<file path="config.mk">
export PLATFORM = asap7
export DESIGN_NAME = norm_seq
export DESIGN_NICKNAME = d
export VERILOG_FILES = /design/src/rtl/norm_pkg.sv /design/src/rtl/norm_stage.sv /design/src/rtl/norm_seq.sv
export SDC_FILE = /design/constraint.sdc
export NUM_CORES = 1
export LEC_CHECK = 0
export ABC_AREA = 1
export BUFFER_PORTS_ARGS = -buffer_cell BUFx2_ASAP7_75t_R
export CORE_MARGIN = 1.5
export CORE_UTILIZATION = 47
export CORNER = TC
export CTS_CLUSTER_SIZE = 10
export DETAILED_ROUTE_END_ITERATION = 10
export PLACE_DENSITY = 0.68
export SETUP_SLACK_MARGIN = 30.0
export SLEW_MARGIN = 20
export SYNTH_ARGS = -nofsm -noshare
export SYNTH_HDL_FRONTEND = slang
export SYNTH_HIERARCHICAL = 1
export SYNTH_MINIMUM_KEEP_SIZE = 0
export SYNTH_SLANG_ARGS = --single-unit
export TNS_END_PERCENT = 30
</file>
<file path="constraint.sdc">
# times in ps, capacitances in fF
create_clock -name clk -period 500 [get_ports clk]
set_clock_uncertainty 20 [all_clocks]
set_input_delay 25 -clock clk [delete_from_list [all_inputs] [get_ports clk]]
set_output_delay 25 -clock clk [all_outputs]
set_load 1 [all_outputs]
</file>
<file path="src/rtl/norm_pkg.sv">
// -----------------------------------------------------------------------------
// norm_pkg
//
// Shared definitions for the sequential normalizer (norm_seq) and its
// combinational stage (norm_stage).
//
// Contents:
//   norm_state_t  - 2-bit state word for the normalizer FSM
//   NORM_IDLE     - waiting for a start request
//   NORM_RUN      - one binary-search stage per clock, MSB stage first
//   NORM_DONE     - result valid, one-cycle done pulse
//   norm_mode_t   - operand interpretation captured with the operand
//   NORM_UNSIGNED - shift until the MSB is one
//   NORM_SIGNED   - shift until the two top bits differ
// -----------------------------------------------------------------------------
package norm_pkg;

   typedef logic [1:0] norm_state_t;

   localparam norm_state_t NORM_IDLE = 2'd0;
   localparam norm_state_t NORM_RUN  = 2'd1;
   localparam norm_state_t NORM_DONE = 2'd2;

   typedef logic norm_mode_t;

   localparam norm_mode_t NORM_UNSIGNED = 1'b0;
   localparam norm_mode_t NORM_SIGNED   = 1'b1;

endpackage : norm_pkg

</file>
<file path="src/rtl/norm_stage.sv">
// -----------------------------------------------------------------------------
// norm_stage
//
// One binary-search step of the normalizer, purely combinational. A single
// instance is time-shared across all stages; the stage is picked by k, giving
// a step of s = 2^k bit positions.
//
// Ports:
//   v       in   WIDTH        partially normalized value
//   k       in   SHIFT_WIDTH  stage index, step s = 2^k
//   sgn     in   1            NORM_UNSIGNED / NORM_SIGNED
//   hit     out  1            the top bits allow a shift by s
//   v_next  out  WIDTH        v << s on a hit, otherwise v
//
// Hit rules:
//   unsigned: the top s bits of v are all zero
//   signed:   the top s+1 bits of v all equal the sign bit, so the shift
//             leaves the sign unchanged
// -----------------------------------------------------------------------------
module norm_stage
   import norm_pkg::*;
#(
   parameter int WIDTH       = 16,
   parameter int SHIFT_WIDTH = $clog2(WIDTH)
) (
   input  logic [WIDTH-1:0]       v,
   input  logic [SHIFT_WIDTH-1:0] k,
   input  logic                   sgn,
   output logic                   hit,
   output logic [WIDTH-1:0]       v_next
);

   int step;

   always_comb begin
      // NOTE: every signal written here gets a value before any condition,
      // so no path can leave one unassigned and infer a latch.
      step = 1 << k;
      hit  = 1'b1;

      // Scan from the MSB down. Bit WIDTH-1-i belongs to the inspected window
      // when i < s (unsigned) or i <= s (signed, one extra bit for the sign).
      for (int i = 0; i < WIDTH; i++) begin
         if (sgn == NORM_SIGNED) begin
            if ((i <= step) && (v[WIDTH-1-i] != v[WIDTH-1])) begin
               hit = 1'b0;
            end
         end else begin
            if ((i < step) && v[WIDTH-1-i]) begin
               hit = 1'b0;
            end
         end
      end

      v_next = hit ? (v << step) : v;
   end

endmodule : norm_stage

</file>
<file path="src/rtl/norm_seq.sv">
// -----------------------------------------------------------------------------
// norm_seq
//
// Multi-cycle normalizer for the integer ALU, the inverse of the left barrel
// shifter. For operand x it finds count such that x << count is normalized
// and returns both. A binary search runs one shift stage per clock, largest
// stage first, behind a start/busy/done handshake.
//
// Ports:
//   clk       in   1            clock, rising edge
//   rst       in   1            synchronous reset, active-high
//   start     in   1            request, honoured only when not busy
//   x         in   WIDTH        operand, captured on the accepted start edge
//   sgn       in   1            0 = unsigned, 1 = signed, captured with x
//   busy      out  1            high while the search runs
//   done      out  1            one-cycle pulse when y/count become valid
//   y         out  WIDTH        normalized value, held until the next result
//   count     out  SHIFT_WIDTH  shift amount applied, held with y
//   negative  out  1            y[WIDTH-1]
//   zero      out  1            y is all zeros
//   cout      out  1            always 0
//   overflow  out  1            always 0, normalizing never changes the sign
//
// Timing: start high in cycle 0 -> busy in cycles 1..SHIFT_WIDTH -> done in
// cycle SHIFT_WIDTH+1. A start in the done cycle begins the next operation
// with no idle bubble.
// -----------------------------------------------------------------------------
module norm_seq
   import norm_pkg::*;
#(
   parameter int WIDTH       = 16,
   parameter int SHIFT_WIDTH = $clog2(WIDTH)
) (
   input  logic                   clk,
   input  logic                   rst,
   input  logic                   start,
   input  logic [WIDTH-1:0]       x,
   input  logic                   sgn,
   output logic                   busy,
   output logic                   done,
   output logic [WIDTH-1:0]       y,
   output logic [SHIFT_WIDTH-1:0] count,
   output logic                   negative,
   output logic                   zero,
   output logic                   cout,
   output logic                   overflow
);

   // Index of the first (largest) stage.
   localparam logic [SHIFT_WIDTH-1:0] K_FIRST = SHIFT_WIDTH'(SHIFT_WIDTH - 1);

   norm_state_t            state_r;
   logic [WIDTH-1:0]       v_r;        // working value, never visible on y
   norm_mode_t             mode_r;
   logic [SHIFT_WIDTH-1:0] cnt_r;      // working count, never visible on count
   logic [SHIFT_WIDTH-1:0] k_r;

   logic                   hit;
   logic [WIDTH-1:0]       v_next;
   logic [SHIFT_WIDTH-1:0] cnt_next;

   norm_stage #(
      .WIDTH       (WIDTH),
      .SHIFT_WIDTH (SHIFT_WIDTH)
   ) u_stage (
      .v      (v_r),
      .k      (k_r),
      .sgn    (mode_r),
      .hit    (hit),
      .v_next (v_next)
   );

   // Each stage owns exactly one count bit: stage k contributes 2^k.
   always_comb begin
      cnt_next = cnt_r;
      if (hit) begin
         cnt_next[k_r] = 1'b1;
      end
   end

   // NOTE: sequential state uses non-blocking assignments so every register
   // samples the values from before the edge, independent of statement order.
   always_ff @(posedge clk) begin
      if (rst) begin
         state_r <= NORM_IDLE;
         v_r     <= '0;
         mode_r  <= NORM_UNSIGNED;
         cnt_r   <= '0;
         k_r     <= K_FIRST;
         y       <= '0;
         count   <= '0;
      end else begin
         case (state_r)
            NORM_IDLE, NORM_DONE: begin
               // Same acceptance in DONE allows back-to-back operation.
               if (start) begin
                  v_r     <= x;
                  mode_r  <= sgn;
                  cnt_r   <= '0;
                  k_r     <= K_FIRST;
                  state_r <= NORM_RUN;
               end else begin
                  state_r <= NORM_IDLE;
               end
            end

            NORM_RUN: begin
               // start is deliberately not looked at while running.
               v_r   <= v_next;
               cnt_r <= cnt_next;
               if (k_r == '0) begin
                  // Results are published only here, so y/count never show
                  // partial values during a run.
                  y       <= v_next;
                  count   <= cnt_next;
                  state_r <= NORM_DONE;
               end else begin
                  k_r <= k_r - 1'b1;
               end
            end

            default: begin
               state_r <= NORM_IDLE;
            end
         endcase
      end
   end

   assign busy     = (state_r == NORM_RUN);
   assign done     = (state_r == NORM_DONE);

   assign negative = y[WIDTH-1];
   assign zero     = ~|y;
   assign cout     = 1'b0;
   assign overflow = 1'b0;

endmodule : norm_seq

</file>
<file path="asap7_excerpts/config.mk">
# From asap7/config.mk (excerpt)
# A value set with ?= is a default, which the design's own settings replace.
export DONT_USE_CELLS          = *x1p*_ASAP7* *xp*_ASAP7*
export DONT_USE_CELLS          += SDF* ICG*
export PLACE_DENSITY ?= 0.60
export MIN_ROUTING_LAYER       ?= M2
export MIN_CLK_ROUTING_LAYER   ?= M4
export MAX_ROUTING_LAYER       ?= M7
</file>
<file path="asap7_excerpts/tech.lef">
# From asap7/lef/asap7_tech_1x_201209.lef (excerpt)
LAYER M1
  TYPE ROUTING ;
  DIRECTION VERTICAL ;
  PITCH 0.036 ;
  WIDTH 0.018 ;
END M1
LAYER M2
  TYPE ROUTING ;
  DIRECTION HORIZONTAL ;
  WIDTH 0.018 ;
  PITCH 0.045 0.036 ;
END M2
LAYER M3
  TYPE ROUTING ;
  DIRECTION VERTICAL ;
  PITCH 0.036 ;
  WIDTH 0.018 ;
END M3
LAYER M4
  TYPE ROUTING ;
  DIRECTION HORIZONTAL ;
  PITCH 0.048 ;
  WIDTH 0.024 ;
END M4
LAYER M5
  TYPE ROUTING ;
  DIRECTION VERTICAL ;
  PITCH 0.048 ;
  WIDTH 0.024 ;
END M5
LAYER M6
  TYPE ROUTING ;
  DIRECTION HORIZONTAL ;
  PITCH 0.064 ;
  WIDTH 0.032 ;
END M6
LAYER M7
  TYPE ROUTING ;
  DIRECTION VERTICAL ;
  PITCH 0.064 ;
  WIDTH 0.032 ;
  TYPE ROUTING ;
  DIRECTION VERTICAL ;
END M7
# From asap7/lef/asap7sc7p5t_28_R_1x_220121a.lef (excerpt)
SITE asap7sc7p5t
  CLASS CORE ;
  SIZE 0.054 BY 0.270 ;
END asap7sc7p5t
</file>
<file path="asap7_excerpts/setRC.tcl">
# From asap7/setRC.tcl (excerpt)
# kohm/um and fF/um, for estimates until the routed wires are extracted.
set_layer_rc -layer M2 -resistance 4.62311E-02 -capacitance 1.84542E-01
set_layer_rc -layer M3 -resistance 3.63251E-02 -capacitance 1.53955E-01
set_layer_rc -layer M4 -resistance 2.03083E-02 -capacitance 1.89434E-01
set_layer_rc -layer M5 -resistance 1.93005E-02 -capacitance 1.71593E-01
set_layer_rc -layer M6 -resistance 1.18619E-02 -capacitance 1.76146E-01
set_layer_rc -layer M7 -resistance 1.25311E-02 -capacitance 1.47030E-01
set_wire_rc -signal -resistance 3.23151E-02 -capacitance 1.73323E-01
set_wire_rc -clock -resistance 5.13971E-02 -capacitance 1.44549E-01
</file>
<file path="asap7_excerpts/cells.lib">
/* An excerpt, not the whole library; the values are those that the flow read. It holds, for a
   selection of cell families, the type with the most total area after synthesis of the first run.
   It also covers part of the worst setup path after synthesis of the first run. Some of that path's
   arcs have their delay table, with only the index points near the path's slews and loads. Units
   and nominal conditions, the same in each file, are given once. Other cells, attributes and tables
   are omitted. */
/* asap7/lib/NLDM/asap7sc7p5t_INVBUF_RVT_TT_nldm_220122.lib.gz */
library (asap7sc7p5t_INVBUF_RVT_TT_nldm_211120) {
  delay_model : table_lookup;
  capacitive_load_unit (1,ff);
  leakage_power_unit : "1pW";
  time_unit : "1ps";
  voltage_unit : "1V";
  input_threshold_pct_fall : 50;
  input_threshold_pct_rise : 50;
  nom_temperature : 25;
  nom_voltage : 0.7;
  output_threshold_pct_fall : 50;
  output_threshold_pct_rise : 50;
  slew_lower_threshold_pct_fall : 10;
  slew_lower_threshold_pct_rise : 10;
  slew_upper_threshold_pct_fall : 90;
  slew_upper_threshold_pct_rise : 90;
  operating_conditions (PVT_0P7V_25C) {
    process : 1;
    temperature : 25;
    voltage : 0.7;
  }
  lu_table_template (delay_template_7x7_x1) {
    variable_1 : input_net_transition;
    variable_2 : total_output_net_capacitance;
  }
  cell (BUFx3_ASAP7_75t_R) {
    area : 0.08748;
    pin (Y) {
      direction : output;
      function : "A";
      timing () {
        related_pin : "A";
        timing_sense : positive_unate;
        timing_type : combinational;
        cell_rise (delay_template_7x7_x1) {
          index_1 ("20, 40, 80");
          index_2 ("5.76, 11.52");
          values ( \
            "26.961, 34.7612", \
            "32.3295, 40.228", \
            "39.5581, 47.4627" \
          );
        }
      }
    }
    pin (A) {
      direction : input;
      capacitance : 0.62959;
    }
  }
  cell (INVx1_ASAP7_75t_R) {
    area : 0.04374;
    pin (Y) {
      direction : output;
      function : "!A";
      timing () {
        related_pin : "A";
        timing_sense : negative_unate;
        timing_type : combinational;
        cell_rise (delay_template_7x7_x1) {
          index_1 ("20, 40, 80");
          index_2 ("1.44, 2.88, 5.76, 11.52");
          values ( \
            "15.2686, 21.1646, 32.4575, 55.0418", \
            "20.6986, 28.2361, 39.9619, 62.513", \
            "28.1233, 38.7407, 54.3196, 77.9532" \
          );
        }
      }
    }
    pin (A) {
      direction : input;
      capacitance : 0.619928;
    }
  }
}
/* asap7/lib/NLDM/asap7sc7p5t_OA_RVT_TT_nldm_211120.lib.gz */
library (asap7sc7p5t_OA_RVT_TT_nldm_211120) {
  lu_table_template (delay_template_7x7_x1) {
    variable_1 : input_net_transition;
    variable_2 : total_output_net_capacitance;
  }
  cell (OAI21x1_ASAP7_75t_R) {
    area : 0.11664;
    leakage_power () {
      value : 140.085;
    }
    pin (Y) {
      direction : output;
      function : "(!A1 * !A2) + (!B)";
      timing () {
        related_pin : "A2";
        timing_sense : negative_unate;
        timing_type : combinational;
        cell_fall (delay_template_7x7_x1) {
          index_1 ("20, 40, 80");
          index_2 ("0.72, 1.44");
          values ( \
            "11.1191, 13.4981", \
            "14.0621, 16.9359", \
            "17.9028, 21.7487" \
          );
        }
      }
    }
    pin (A1) {
      direction : input;
      capacitance : 1.1124;
    }
    pin (A2) {
      direction : input;
      capacitance : 0.952497;
    }
    pin (B) {
      direction : input;
      capacitance : 1.25069;
    }
  }
}
/* asap7/lib/NLDM/asap7sc7p5t_SEQ_RVT_TT_nldm_220123.lib */
library (asap7sc7p5t_SEQ_RVT_TT_nldm_220123) {
  cell (DFFHQNx1_ASAP7_75t_R) {
    area : 0.2916;
    leakage_power () {
      value : 229.737;
    }
    pin (QN) {
      direction : output;
      function : "IQN";
    }
    pin (CLK) {
      direction : input;
      capacitance : 0.474736;
    }
    pin (D) {
      direction : input;
      capacitance : 0.558822;
    }
    ff (IQN,IQNN) {
      clocked_on : "CLK";
      next_state : "!D";
    }
  }
}
/* asap7/lib/NLDM/asap7sc7p5t_SIMPLE_RVT_TT_nldm_211120.lib.gz */
library (asap7sc7p5t_SIMPLE_RVT_TT_nldm_211120) {
  lu_table_template (delay_template_7x7_x1) {
    variable_1 : input_net_transition;
    variable_2 : total_output_net_capacitance;
  }
  cell (NAND2x1_ASAP7_75t_R) {
    area : 0.08748;
    leakage_power () {
      value : 91.2355;
    }
    pin (Y) {
      direction : output;
      function : "(!A) + (!B)";
      timing () {
        related_pin : "B";
        timing_sense : negative_unate;
        timing_type : combinational;
        cell_fall (delay_template_7x7_x1) {
          index_1 ("20, 40");
          index_2 ("0.72, 1.44");
          values ( \
            "10.2158, 13.1088", \
            "12.9037, 16.8992" \
          );
        }
      }
    }
    pin (A) {
      direction : input;
      capacitance : 0.990183;
    }
    pin (B) {
      direction : input;
      capacitance : 0.990331;
    }
  }
  cell (NOR2x1_ASAP7_75t_R) {
    area : 0.08748;
    pin (Y) {
      direction : output;
      function : "(!A * !B)";
      timing () {
        related_pin : "B";
        timing_sense : negative_unate;
        timing_type : combinational;
        cell_fall (delay_template_7x7_x1) {
          index_1 ("10, 20, 40");
          index_2 ("0.72, 1.44");
          values ( \
            "9.06089, 11.5417", \
            "11.6821, 14.8341", \
            "15.2783, 19.5744" \
          );
        }
      }
    }
    pin (A) {
      direction : input;
      capacitance : 1.00136;
    }
    pin (B) {
      direction : input;
      capacitance : 1.01718;
    }
  }
}
</file>
# Use of the excerpt's cells after synthesis of the first run

Cells by type:

| cell                          | number | area (um^2) |
|---|---|---|
| DFFHQNx1                      | 47     | 13.705 |
| OAI21x1                       | 87     | 10.148 |
| NAND2x1                       | 90     | 7.873 |
| NOR2x1                        | 44     | 3.849 |
| INVx1                         | 69     | 3.018 |
| BUFx3                         | 8      | 0.700 |
| types not in the excerpt (23) | 197    | 21.272 |
| all cells                     | 542    | 60.565 |

# Worst setup path after synthesis of the first run, arc by arc

Ideal clock, no wire load.

Kind: register to register
Launch clock arrival: 0.0 ps

Arcs:

| cell     | arc       | edges        | input slew (ps) | load (fF) | arc delay (ps) | arrival at the output (ps) |
|---|---|---|---|---|---|---|
| DFFHQNx1 | CLK -> QN | rise -> fall | 0.0             | 3.09      | 58.1           | 58.1 |
| INVx1    | A -> Y    | fall -> rise | 36.3            | 3.87      | 30.9           | 89.0 |
| BUFx3    | A -> Y    | rise -> rise | 40.7            | 7.71      | 35.1           | 124.2 |
| INVx2    | A -> Y    | rise -> fall | 27.2            | 4.05      | 16.9           | 141.0 |
| NAND2x1  | A -> Y    | fall -> rise | 19.3            | 3.03      | 24.9           | 165.9 |
| NAND2x1  | B -> Y    | rise -> fall | 35.5            | 1.01      | 13.8           | 179.8 |
| NOR2x1   | B -> Y    | fall -> rise | 16.0            | 1.02      | 12.6           | 192.4 |
| NOR2x1   | B -> Y    | rise -> fall | 15.5            | 0.95      | 11.4           | 203.8 |
| NAND2x1  | A -> Y    | fall -> rise | 13.9            | 2.05      | 19.0           | 222.8 |
| NOR2x2   | B -> Y    | rise -> fall | 25.4            | 7.83      | 25.2           | 248.0 |
| INVx1    | A -> Y    | fall -> rise | 34.0            | 2.53      | 24.4           | 272.5 |
| BUFx3    | A -> Y    | rise -> rise | 29.9            | 9.52      | 34.7           | 307.2 |
| OAI21x1  | A2 -> Y   | rise -> fall | 32.1            | 1.25      | 14.9           | 322.1 |
| OAI21x1  | B -> Y    | fall -> rise | 21.0            | 1.57      | 12.8           | 334.9 |
| OA21x2   | A2 -> Y   | rise -> rise | 29.8            | 0.58      | 25.5           | 360.4 |
| AND3x2   | C -> Y    | rise -> rise | 9.0             | 0.56      | 26.7           | 387.1 |

Arrival: 387.1 ps
Required time: 459.9 ps
Setup slack: 72.8 ps

==> impl_metrics.env, run 1 <==
export IMPL_powerDensity_mw_per_mm2=5340
export IMPL_ys_seq_area_share_pct=22.6
export IMPL_ctsLongestPathBuffers=2
export IMPL_finalSetupViolCount=0
export IMPL_num_rows=41
export IMPL_nets=616
export IMPL_layout_common_cells="90 x NAND2x1, 87 x OAI21x1, 66 x INVx1"
export IMPL_yosysWarnings=33
export IMPL_gp_congestion=0.598
export IMPL_ios=46
export IMPL_area_growth_pct=10.7
export IMPL_critPathLaunchType="register"
export IMPL_clock_latency_ps=59
export IMPL_cts_sinks=47
export IMPL_synth_top_area_share_pct=22.6
export IMPL_start_util_pct=48.5
export IMPL_cts_tree="done"
export IMPL_path_cells="INVx1 > NOR2x2 > NAND2x1 > NAND2x1 > NOR2x1 > NOR2x1 > NAND2x1 > NOR2x2 > INVx2 > OAI21x1 > OAI21x1 > OA21x2 > AND3x2"
export IMPL_grt_pass1_vias=4410
export IMPL_peakVddDrop_uv=3680
export IMPL_synth_area_sq_um=60.6
export IMPL_tightestPinTransition_ps=184
export IMPL_slew_viol_final=0
export IMPL_wirelength_mm=1.32
export IMPL_crit_top_cell="NAND2x1"
export IMPL_status="complete, no violations"
export IMPL_critPathSlowestCell="DFFHQNx1"
export IMPL_cp_slowest_stage_delay_ps=72
export IMPL_root_buffer="BUFx4"
export IMPL_rsz0062_at_grt="no"
export IMPL_vias=4601
export IMPL_grt_pass1_wl_mm=2.15
export IMPL_dpl_instance_area_sq_um=64.0
export IMPL_drtIter0Drc=95
export IMPL_end_kind="register"
export IMPL_overflow=0
export IMPL_hpwlAfterDp_mm=1.04
export IMPL_min_period_ps=446
export IMPL_fin_tns_setup_ps=0
export IMPL_core_area_sq_um=125
export IMPL_path_class="register to register"
export IMPL_fp_dieH_um=14.4
export IMPL_ant_nets=0
export IMPL_p_total_mw=0.358
export IMPL_critPathMaxFanout=12
export IMPL_vias_per_cell=6.78
export IMPL_diodes=0
export IMPL_hold_path_class="input port to register"
export IMPL_die_width_um=14.4
export IMPL_dpl_worst_slack_ps=9.77
export IMPL_grt_max_degree=24
export IMPL_p_leak_nw=57.7
export IMPL_fin_area_sq_um=67.1
export IMPL_cts_buffers=5
export IMPL_layout_drive_gt1_share_pct=25.5
export IMPL_synth_largest_area_cell="DFFHQNx1"
export IMPL_hold_violations=0
export IMPL_fin_ws_ps=54.4
export IMPL_final_common_cell="NAND2x1"
export IMPL_synth_cell_type_count=29
export IMPL_syn_instance_count=542
export IMPL_clk_pin_slew_ps=29
export IMPL_yosys_top_cells_area="DFFHQNx1 23%, OAI21x1 17%, NAND2x1 13%"
export IMPL_fmax_ghz=2.24
export IMPL_ys_ff_latch=47
export IMPL_port_buffers=43
export IMPL_timing_slew_headroom_pct=42.5
export IMPL_dieArea_sq_um=206
export IMPL_htreeDepth=2
export IMPL_dr_pass1_iters=2
export IMPL_fin_hold_ws_ps=3.25
export IMPL_post_drt_wl_per_cell_um=1.95
export IMPL_wl_m2_um=527
export IMPL_wl_m4_um=84
export IMPL_cap_violations=0
export IMPL_fin_crit_sh_pct=89.1
export IMPL_m3_length_um=691
export IMPL_cp_arrival_ps=472
export IMPL_track_usage_pct=7.81
export IMPL_required_ps=527
export IMPL_drc_errors=0
export IMPL_avgSynthCellArea_sq_um=0.112
[where the power goes]
group	internal [mW]	switching, mW
logic	0.0588	0.112
registers	0.119	0.00478
clock network	0.0242	0.0390
total	0.202	0.156
[sequential cells by signal, summed over array words and instances, names as in the netlist]
| name | flops |
|---|---|
| v_r | 16 |
| y | 16 |
| cnt_r | 4 |
| k_r | 4 |
| mode_r | 1 |
| count | 4 |
| state_r | 2 |
[kinds of logic after synthesis]
family | after synthesis | share of synthesized area [%]
buffers and inverters | 112 | 11.0
other | 1 | 0.0722
flip-flops | 47 | 22.6
XOR/XNOR | 6 | 1.59
AO/OA/AOI/OAI | 161 | 30.1
AND/OR/NAND/NOR | 215 | 34.6
[worst max-delay path, delay by kind of cell, from the launching register on]
family	cells	cell delay (ps)
and+or+nand+nor	8	189
DFF	1	72
AOI/OAI and AO/OA	3	61
buffers and inverters	2	85
[layout make-up]
| class | instances | area, sq um |
|---|---|---|
| multi-input cells | 382 | 40.3 |
| fillers | 702 | 57.9 |
| clock buffers | 6 | 0.627 |
| tie cells | 2 | 0.0875 |
| flip-flops and latches | 47 | 13.7 |
| inverters | 75 | 3.43 |
| clock inverters | 2 | 0.190 |
| repair buffers | 83 | 6.37 |
| well taps | 82 | 2.39 |
[stage by stage]
stage               cells  utilization [%]
global placement      644             51.2
finish                679             53.7
floorplan             543                -
detailed placement    644             51.2
global route          679             53.7
CTS                   675             53.4
[final timing paths]
kind	end	from	cells after the start	slack, ps
setup / recovery	v_r[6]	k_r[2]	13	54
hold / removal	cnt_r[3]	start	4	3
setup reg to reg	v_r[6]	k_r[2]	13	54
hold reg to reg	count[2]	count[2]	3	45
[cell usage after synthesis]
cell,instances
NAND2x1,90
OAI21x1,87
INVx1,69
DFFHQNx1,47
NOR2x1,44
AOI21x1,37
BUFx2,23
OA21x2,19
OR3x1,16
AO21x1,14
AND3x1,12
NAND3x1,12
AND3x2,9
AND2x2,8
BUFx3,8
NOR3x1,7
AND4x1,6
INVx2,6
NOR2x2,5
XOR2x2,5
NAND2x2,4
AOI22x1,3
BUFx6f,3
BUFx4f,2
OR4x1,2
BUFx12f,1
OAI22x1,1
TIELOx1,1
XNOR2x2,1
[what timing repair did]
item	in CTS	in global routing
setup buffers	1	4
gates resized for setup	4	1
hold endpoints to repair	33	0
setup endpoints to repair	12	16
hold buffers	22	0
[per-layer routing]
layer,global-route usage (%),part of all wire [%]
M2,18.4,40
M3,16.6,52
M4,1.53,6.3
M5,0.998,1.5
M6,0,0
M7,0,0
Power figures use the tool's default switching activity.
==> inputs of run 2 (changes only) <==
--- a/config.mk
+++ b/config.mk
@@ -5,7 +5,6 @@
 export SDC_FILE = /design/constraint.sdc
 export NUM_CORES = 1
 export LEC_CHECK = 0
-export ABC_AREA = 1
 export BUFFER_PORTS_ARGS = -buffer_cell BUFx2_ASAP7_75t_R
 export CORE_MARGIN = 1.5
 export CORE_UTILIZATION = 47
@@ -14,7 +13,7 @@
 export DETAILED_ROUTE_END_ITERATION = 10
 export PLACE_DENSITY = 0.68
 export SETUP_SLACK_MARGIN = 30.0
-export SLEW_MARGIN = 20
+export SLEW_MARGIN = 5
 export SYNTH_ARGS = -nofsm -noshare
 export SYNTH_HDL_FRONTEND = slang
 export SYNTH_HIERARCHICAL = 1
==> run 2 against run 1 <==
Critical path depth down 2; synthesized cell count down 20%; routed wire length down 6.0%; die area down 13%; power down 19%; critical path type unchanged.
==> impl_metrics.env, run 2 <==
export IMPL_status="complete, no violations"
export IMPL_critPathSlowestCell="DFFHQNx1"
export IMPL_diodes=0
export IMPL_synth_top_area_share_pct=27.0
export IMPL_drc_errors=0
export IMPL_synth_cell_type_count=43
export IMPL_clock_latency_ps=62
export IMPL_fin_hold_ws_ps=1.69
export IMPL_top_regs="v_r (16), y (16)"
export IMPL_synthXorXnorAreaFrac_pct=0.947
export IMPL_layout_drive_gt1_share_pct=34.5
export IMPL_ys_seq_area_share_pct=27.0
export IMPL_dr_pass1_iters=4
export IMPL_rsz0062_at_grt="no"
export IMPL_fin_cells=543
export IMPL_synthSimpleGateAreaFrac_pct=28.1
export IMPL_critPathMaxFanout=16
export IMPL_core_area_sq_um=106
export IMPL_synth_compound_area_share_pct=31.5
export IMPL_cts_buffers=5
export IMPL_area_growth_pct=9.59
export IMPL_fin_crit_sh_pct=90.2
export IMPL_reg2reg_slack_ps=49
export IMPL_cp_arrival_ps=478
export IMPL_cts_tree="done"
export IMPL_die_width_um=13.4
export IMPL_cts_sinks=47
export IMPL_min_period_ps=451
export IMPL_fin_tns_setup_ps=0
export IMPL_crit_path_start="k_r[2]"
export IMPL_powerDensity_mw_per_mm2=5210
export IMPL_end_kind="register"
export IMPL_dp_cells=521
export IMPL_nets=486
export IMPL_grt_pass1_wl_mm=1.94
export IMPL_dieArea_sq_um=179
export IMPL_yosys_top_cells_area="DFFHQNx1 27%, AO21x1 6.5%, INVx1 4.8%"
export IMPL_clk_pin_slew_ps=48
export IMPL_avgSynthCellArea_sq_um=0.117
export IMPL_vias_per_cell=7.99
export IMPL_grt_max_degree=29
export IMPL_post_drt_wl_per_cell_um=2.29
export IMPL_ctsLongestPathBuffers=2
export IMPL_critPathLaunchType="register"
export IMPL_hpwlAfterDp_um=900
export IMPL_synth_common_cells="56 x INVx1, 47 x DFFHQNx1, 38 x AO21x1, 29 x BUFx2, 26 x AND3x1"
export IMPL_start_util_pct=47.7
export IMPL_ys_ff_latch=47
export IMPL_p_leak_nw=51.0
export IMPL_synth_area_sq_um=50.8
export IMPL_finalSetupViolCount=0
export IMPL_crit_top_cell="AND2x4"
export IMPL_layout_common_cells="62 x BUFx2, 55 x INVx1, 47 x DFFHQNx1"
export IMPL_port_buffers=43
export IMPL_synth_flop_cell="DFFHQNx1"
export IMPL_num_rows=38
export IMPL_synth_comb_area_leader="compound AO/OA/AOI/OAI gates"
export IMPL_vias=4340
export IMPL_rr_worst_depth=11
export IMPL_syn_instance_count=433
export IMPL_hold_violations=0
export IMPL_drtIter0Drc=129
export IMPL_grt_pass1_vias=3779
export IMPL_slew_viol_final=0
export IMPL_layout_filler_cells=575
export IMPL_htreeDepth=2
export IMPL_peakVddDrop_uv=2020
export IMPL_overflow=0
export IMPL_r2r_end="y[7]"
export IMPL_cap_violations=0
export IMPL_cp_slowest_stage_delay_ps=81
export IMPL_path_cells="INVx2 > OR4x1 > AO222x2 > NAND2x1 > AND2x4 > NAND3x2 > INVx4 > AND2x4 > AO32x2 > AND5x1 > AO21x2"
export IMPL_ant_nets=0
export IMPL_required_ps=527
export IMPL_fmax_ghz=2.22
export IMPL_timing_slew_headroom_pct=46.4
export IMPL_yosysMostFrequentCell="INVx1"
export IMPL_regToRegStartpoint="k_r[2]"
export IMPL_cp_endpoint="y[7]"
export IMPL_track_usage_pct=8.18
export IMPL_wirelength_mm=1.25
export IMPL_hold_path_class="input port to register"
export IMPL_ios=46
export IMPL_gp_congestion=0.604
export IMPL_async_reset_ff_share_pct=0
export IMPL_cts_setup_buffers=0
export IMPL_final_common_cell="BUFx2"
export IMPL_yosysWarnings=33
export IMPL_root_buffer="BUFx2"
export IMPL_synthAdderAreaFrac_pct=0
export IMPL_synth_largest_area_cell="DFFHQNx1"
export IMPL_path_class="register to register"
export IMPL_fp_dieH_um=13.4
export IMPL_tightestPinTransition_ps=171
## run 2: changes by cell type after synthesis, moves of 15 or more
cell	change
AND5x1	+20
NAND2x1	-77
OA211x2	+21
OA21x2	-15
AO21x1	+24
OAI21x1	-81
AOI21x1	-31
NOR2x1	-21
## run 2: logic make-up after synthesis
logic type	count (synthesis)
xor+xnor	3
flops	47
buf+inv	100
other cells	1
simple gates	148
compound gates	134
## run 2: layer usage
layer | GRT usage [%] | wire, um | up-vias
M7 | 0 | 0 | -
M6 | 0 | 0 | 0
M5 | 1.61 | 35 | 0
M4 | 1.81 | 140 | 44
M3 | 16.7 | 604 | 388
M2 | 19.3 | 464 | 2256
M1 | - | - | 1652
## run 2: layout make-up
| type | instances | area [sq um] | area share, % |
|---|---|---|---|
| clock buffer | 6 | 0.802 | 1.44 |
| clock inverter | 2 | 0.394 | 0.707 |
| multi-input combinational | 285 | 30.8 | 55.3 |
| tap | 76 | 2.22 | 3.98 |
| timing repair buffer | 66 | 5.00 | 8.99 |
| inverter | 59 | 2.68 | 4.82 |
| tie | 2 | 0.0875 | 0.157 |
| sequential | 47 | 13.7 | 24.6 |
## run 2: how the worst min path moves through the flow
stage               slack, ps  cells after the start  endpoint      from
detailed placement         31                      1  cnt_r[1]  cnt_r[1]
global route              0.5                      4    v_r[3]      x[3]
global placement           31                      1  cnt_r[3]  cnt_r[3]
floorplan                  24                      1    mode_r       sgn
finish                      2                      4    v_r[2]      x[2]
CTS                      0.06                      4   v_r[15]     x[15]
## run 2: critical path: cells and delay by family (launching register included)
kind | cells | cell delay (ps)
compound gates | 3 | 94
simple gates | 6 | 181
buf+inv | 2 | 57
flops | 1 | 81
## run 2: repair_timing
action	in CTS	in global routing
gates resized for setup	0	1
hold buffers	4	10
hold endpoints to repair	9	10
endpoints found under the setup margin	0	19
## run 2: through the flow
step / util (%) / setup slack (ps) / area (sq um) / power [mW]
after CTS: 51.6 / 35.6 / 54.9 / 0.288
after detailed placement: 50.2 / 40.6 / 53.4 / 0.218
final: 52.3 / 49.2 / 55.7 / 0.290
after floorplan: - / 82.4 / 50.8 / 0.209
after global routing: 52.3 / 35.4 / 55.7 / 0.297
after global placement: 50.2 / 46.3 / 53.4 / 0.217
## run 2: where the power goes
part,switching (mW),internal (mW)
Combinational,0.0530,0.0430
Sequential,0.00248,0.117
Clock,0.0419,0.0325
Total,0.0973,0.193
==> inputs of run 3 (changes only) <==
--- a/config.mk
+++ b/config.mk
@@ -6,12 +6,14 @@
 export NUM_CORES = 1
 export LEC_CHECK = 0
 export BUFFER_PORTS_ARGS = -buffer_cell BUFx2_ASAP7_75t_R
+export CORE_ASPECT_RATIO = 0.9
 export CORE_MARGIN = 1.5
 export CORE_UTILIZATION = 47
 export CORNER = TC
 export CTS_CLUSTER_SIZE = 10
 export DETAILED_ROUTE_END_ITERATION = 10
 export PLACE_DENSITY = 0.68
+export RECOVER_POWER = 50
 export SETUP_SLACK_MARGIN = 30.0
 export SLEW_MARGIN = 5
 export SYNTH_ARGS = -nofsm -noshare
==> run 3 against run 2 <==
Clock-buffer cell count up 1; via count down 1.3%; fmax fell by 3.5%; core utilization shrank 0.67 points; critical path depth did not move; first-iteration DRC count grew 6.2%; combinational power fell by 2%; final cell count fell by 2.4%.
==> impl_metrics.env, run 3 (same netlist as run 2, synthesis figures left out) <==
export IMPL_crit_path_start="k_r[2]"
export IMPL_top_regs="v_r (16), y (16)"
export IMPL_cap_violations=0
export IMPL_die_width_um=14.0
export IMPL_fp_dieH_um=12.9
export IMPL_overflow=0
export IMPL_gp_congestion=0.589
export IMPL_critPathLaunchType="register"
export IMPL_ios=46
export IMPL_track_usage_pct=8.19
export IMPL_path_class="register to register"
export IMPL_regToRegStartpoint="k_r[2]"
export IMPL_reg2reg_slack_ps=33
export IMPL_seqPwrFrac_pct=40.6
export IMPL_clkPwrFrac_pct=27.7
export IMPL_drtIter0Drc=137
export IMPL_path_cells="INVx1 > OR4x1 > AO222x2 > NAND2x1 > AND2x4 > NAND3x2 > INVx4 > AND2x4 > AO32x2 > AND5x1 > AO21x2"
export IMPL_p_sw_share_pct=31.7
export IMPL_tightestPinTransition_ps=188
export IMPL_clock_latency_ps=60
export IMPL_post_drt_wl_per_cell_um=2.31
export IMPL_p_leak_nw=50.4
export IMPL_ctsLongestPathBuffers=2
export IMPL_fmax_ghz=2.14
export IMPL_layout_common_cells="56 x INVx1, 49 x BUFx2, 47 x DFFHQNx1"
export IMPL_hold_path_class="input port to register"
export IMPL_critPathSlowestCell="DFFHQNx1"
export IMPL_area_growth_pct=7.84
export IMPL_diodes=0
export IMPL_combPwrFrac_pct=31.7
export IMPL_crit_top_cell="AND2x4"
export IMPL_layout_drive_gt1_share_pct=33.0
export IMPL_final_common_cell="INVx1"
export IMPL_cts_tree="done"
export IMPL_num_rows=36
export IMPL_min_from="x[0]"
export IMPL_fin_hold_ws_ps=4.07
export IMPL_slew_viol_final=0
export IMPL_nets=477
export IMPL_p_sw_mw=0.0941
export IMPL_status="complete, no violations"
export IMPL_cts_sinks=47
export IMPL_critPathMaxFanout=16
export IMPL_vias_per_cell=8.08
export IMPL_dieArea_sq_um=179
export IMPL_cp_num_cells=11
export IMPL_start_util_pct=47.9
export IMPL_port_buffers=43
export IMPL_core_area_sq_um=106
export IMPL_peakVddDrop_uv=2000
export IMPL_layout_filler_cells=571
export IMPL_fin_crit_sh_pct=93.4
export IMPL_cp_arrival_ps=494
export IMPL_rr_worst_depth=11
export IMPL_r2r_end="y[10]"
export IMPL_drc_errors=0
export IMPL_dr_pass1_iters=4
export IMPL_min_period_ps=467
export IMPL_grt_max_degree=27
export IMPL_grt_pass1_vias=3838
export IMPL_clk_pin_slew_ps=30
export IMPL_cp_endpoint="y[10]"
export IMPL_finalSetupViolCount=0
export IMPL_fin_tns_setup_ps=0
export IMPL_timing_slew_headroom_pct=41.3
export IMPL_cp_slowest_stage_delay_ps=75
export IMPL_cts_buffers=5
export IMPL_hpwlAfterDp_um=894
export IMPL_internal_power_mw=0.203
export IMPL_vias=4284
export IMPL_root_buffer="BUFx4"
export IMPL_hold_violations=0
export IMPL_critPathTopFamily="simple AND/OR/NAND/NOR gates"
export IMPL_rsz0062_at_grt="no"
export IMPL_powerDensity_mw_per_mm2=5420
export IMPL_end_kind="register"
export IMPL_ant_nets=0
export IMPL_htreeDepth=2
export IMPL_path_buf_inv=2
export IMPL_grt_pass1_wl_mm=1.96
export IMPL_wirelength_mm=1.23
export IMPL_required_ps=527
run 3: area by class of cell:
class	instances	area [sq um]	area share, %
multi-input cells	285	30.8	56.2
flip-flops and latches	47	13.7	25.0
tie cells	2	0.0875	0.160
clock inverters	1	0.102	0.186
inverters	59	2.67	4.87
repair buffers	57	4.27	7.80
well taps	72	2.10	3.83
clock buffers	7	1.06	1.94
run 3: worst reg2reg max path, stage delays in order (launching register included):
cell	delay, ps
DFFHQNx1	75
INVx1	54
OR4x1	57
AO222x2	44
NAND2x1	14
AND2x4	23
NAND3x2	24
INVx4	25
AND2x4	29
AO32x2	33
AND5x1	41
AO21x2	18
run 3: repair_timing:
action | in CTS | in global routing
endpoints found under the hold margin | 3 | 0
hold buffers | 3 | 0
setup buffers | 0 | 0
setup endpoints to repair | 0 | 20
resized for setup | 0 | 1
run 3: worst min-delay path by stage:
stage                    end  cells after the start  slack (ps)
floorplan             mode_r                      1          24
global placement    cnt_r[1]                      1          32
detailed placement  cnt_r[3]                      1          32
CTS                   v_r[0]                      4           5
global route          v_r[0]                      4           4
finish                v_r[0]                      4           4
run 3: per-stage QoR:
step,power [mW],worst slack (ps),utilization (%),cells,cell area (sq um)
global placement,0.218,45.5,50.4,519,53.4
finish,0.297,32.9,51.7,530,54.8
detailed placement,0.218,37.9,50.4,519,53.4
global route,0.304,21.0,51.7,530,54.8
floorplan,0.209,82.4,-,434,50.8
CTS,0.296,39.5,51.7,530,54.8
run 3: routing by layer:
metal  GRT usage, %  wire length [um]  vias up
M7                0                 0        -
M6                0                 0        0
M5            0.955                17        0
M4             2.04               142       32
M3             16.0               579      363
M2             20.6               486     2255
M1                -                 -     1634
run 3: power by group through the flow:
stage | clock network (mW) | logic [mW] | registers, mW
2_1_floorplan | 0 | 0.0847 | 0.124
3_3_place_gp | 0 | 0.0926 | 0.125
3_5_place_dp | 0 | 0.0924 | 0.125
4_1_cts | 0.0826 | 0.0931 | 0.120
5_1_grt | 0.0854 | 0.0979 | 0.121
6_report | 0.0823 | 0.0941 | 0.120
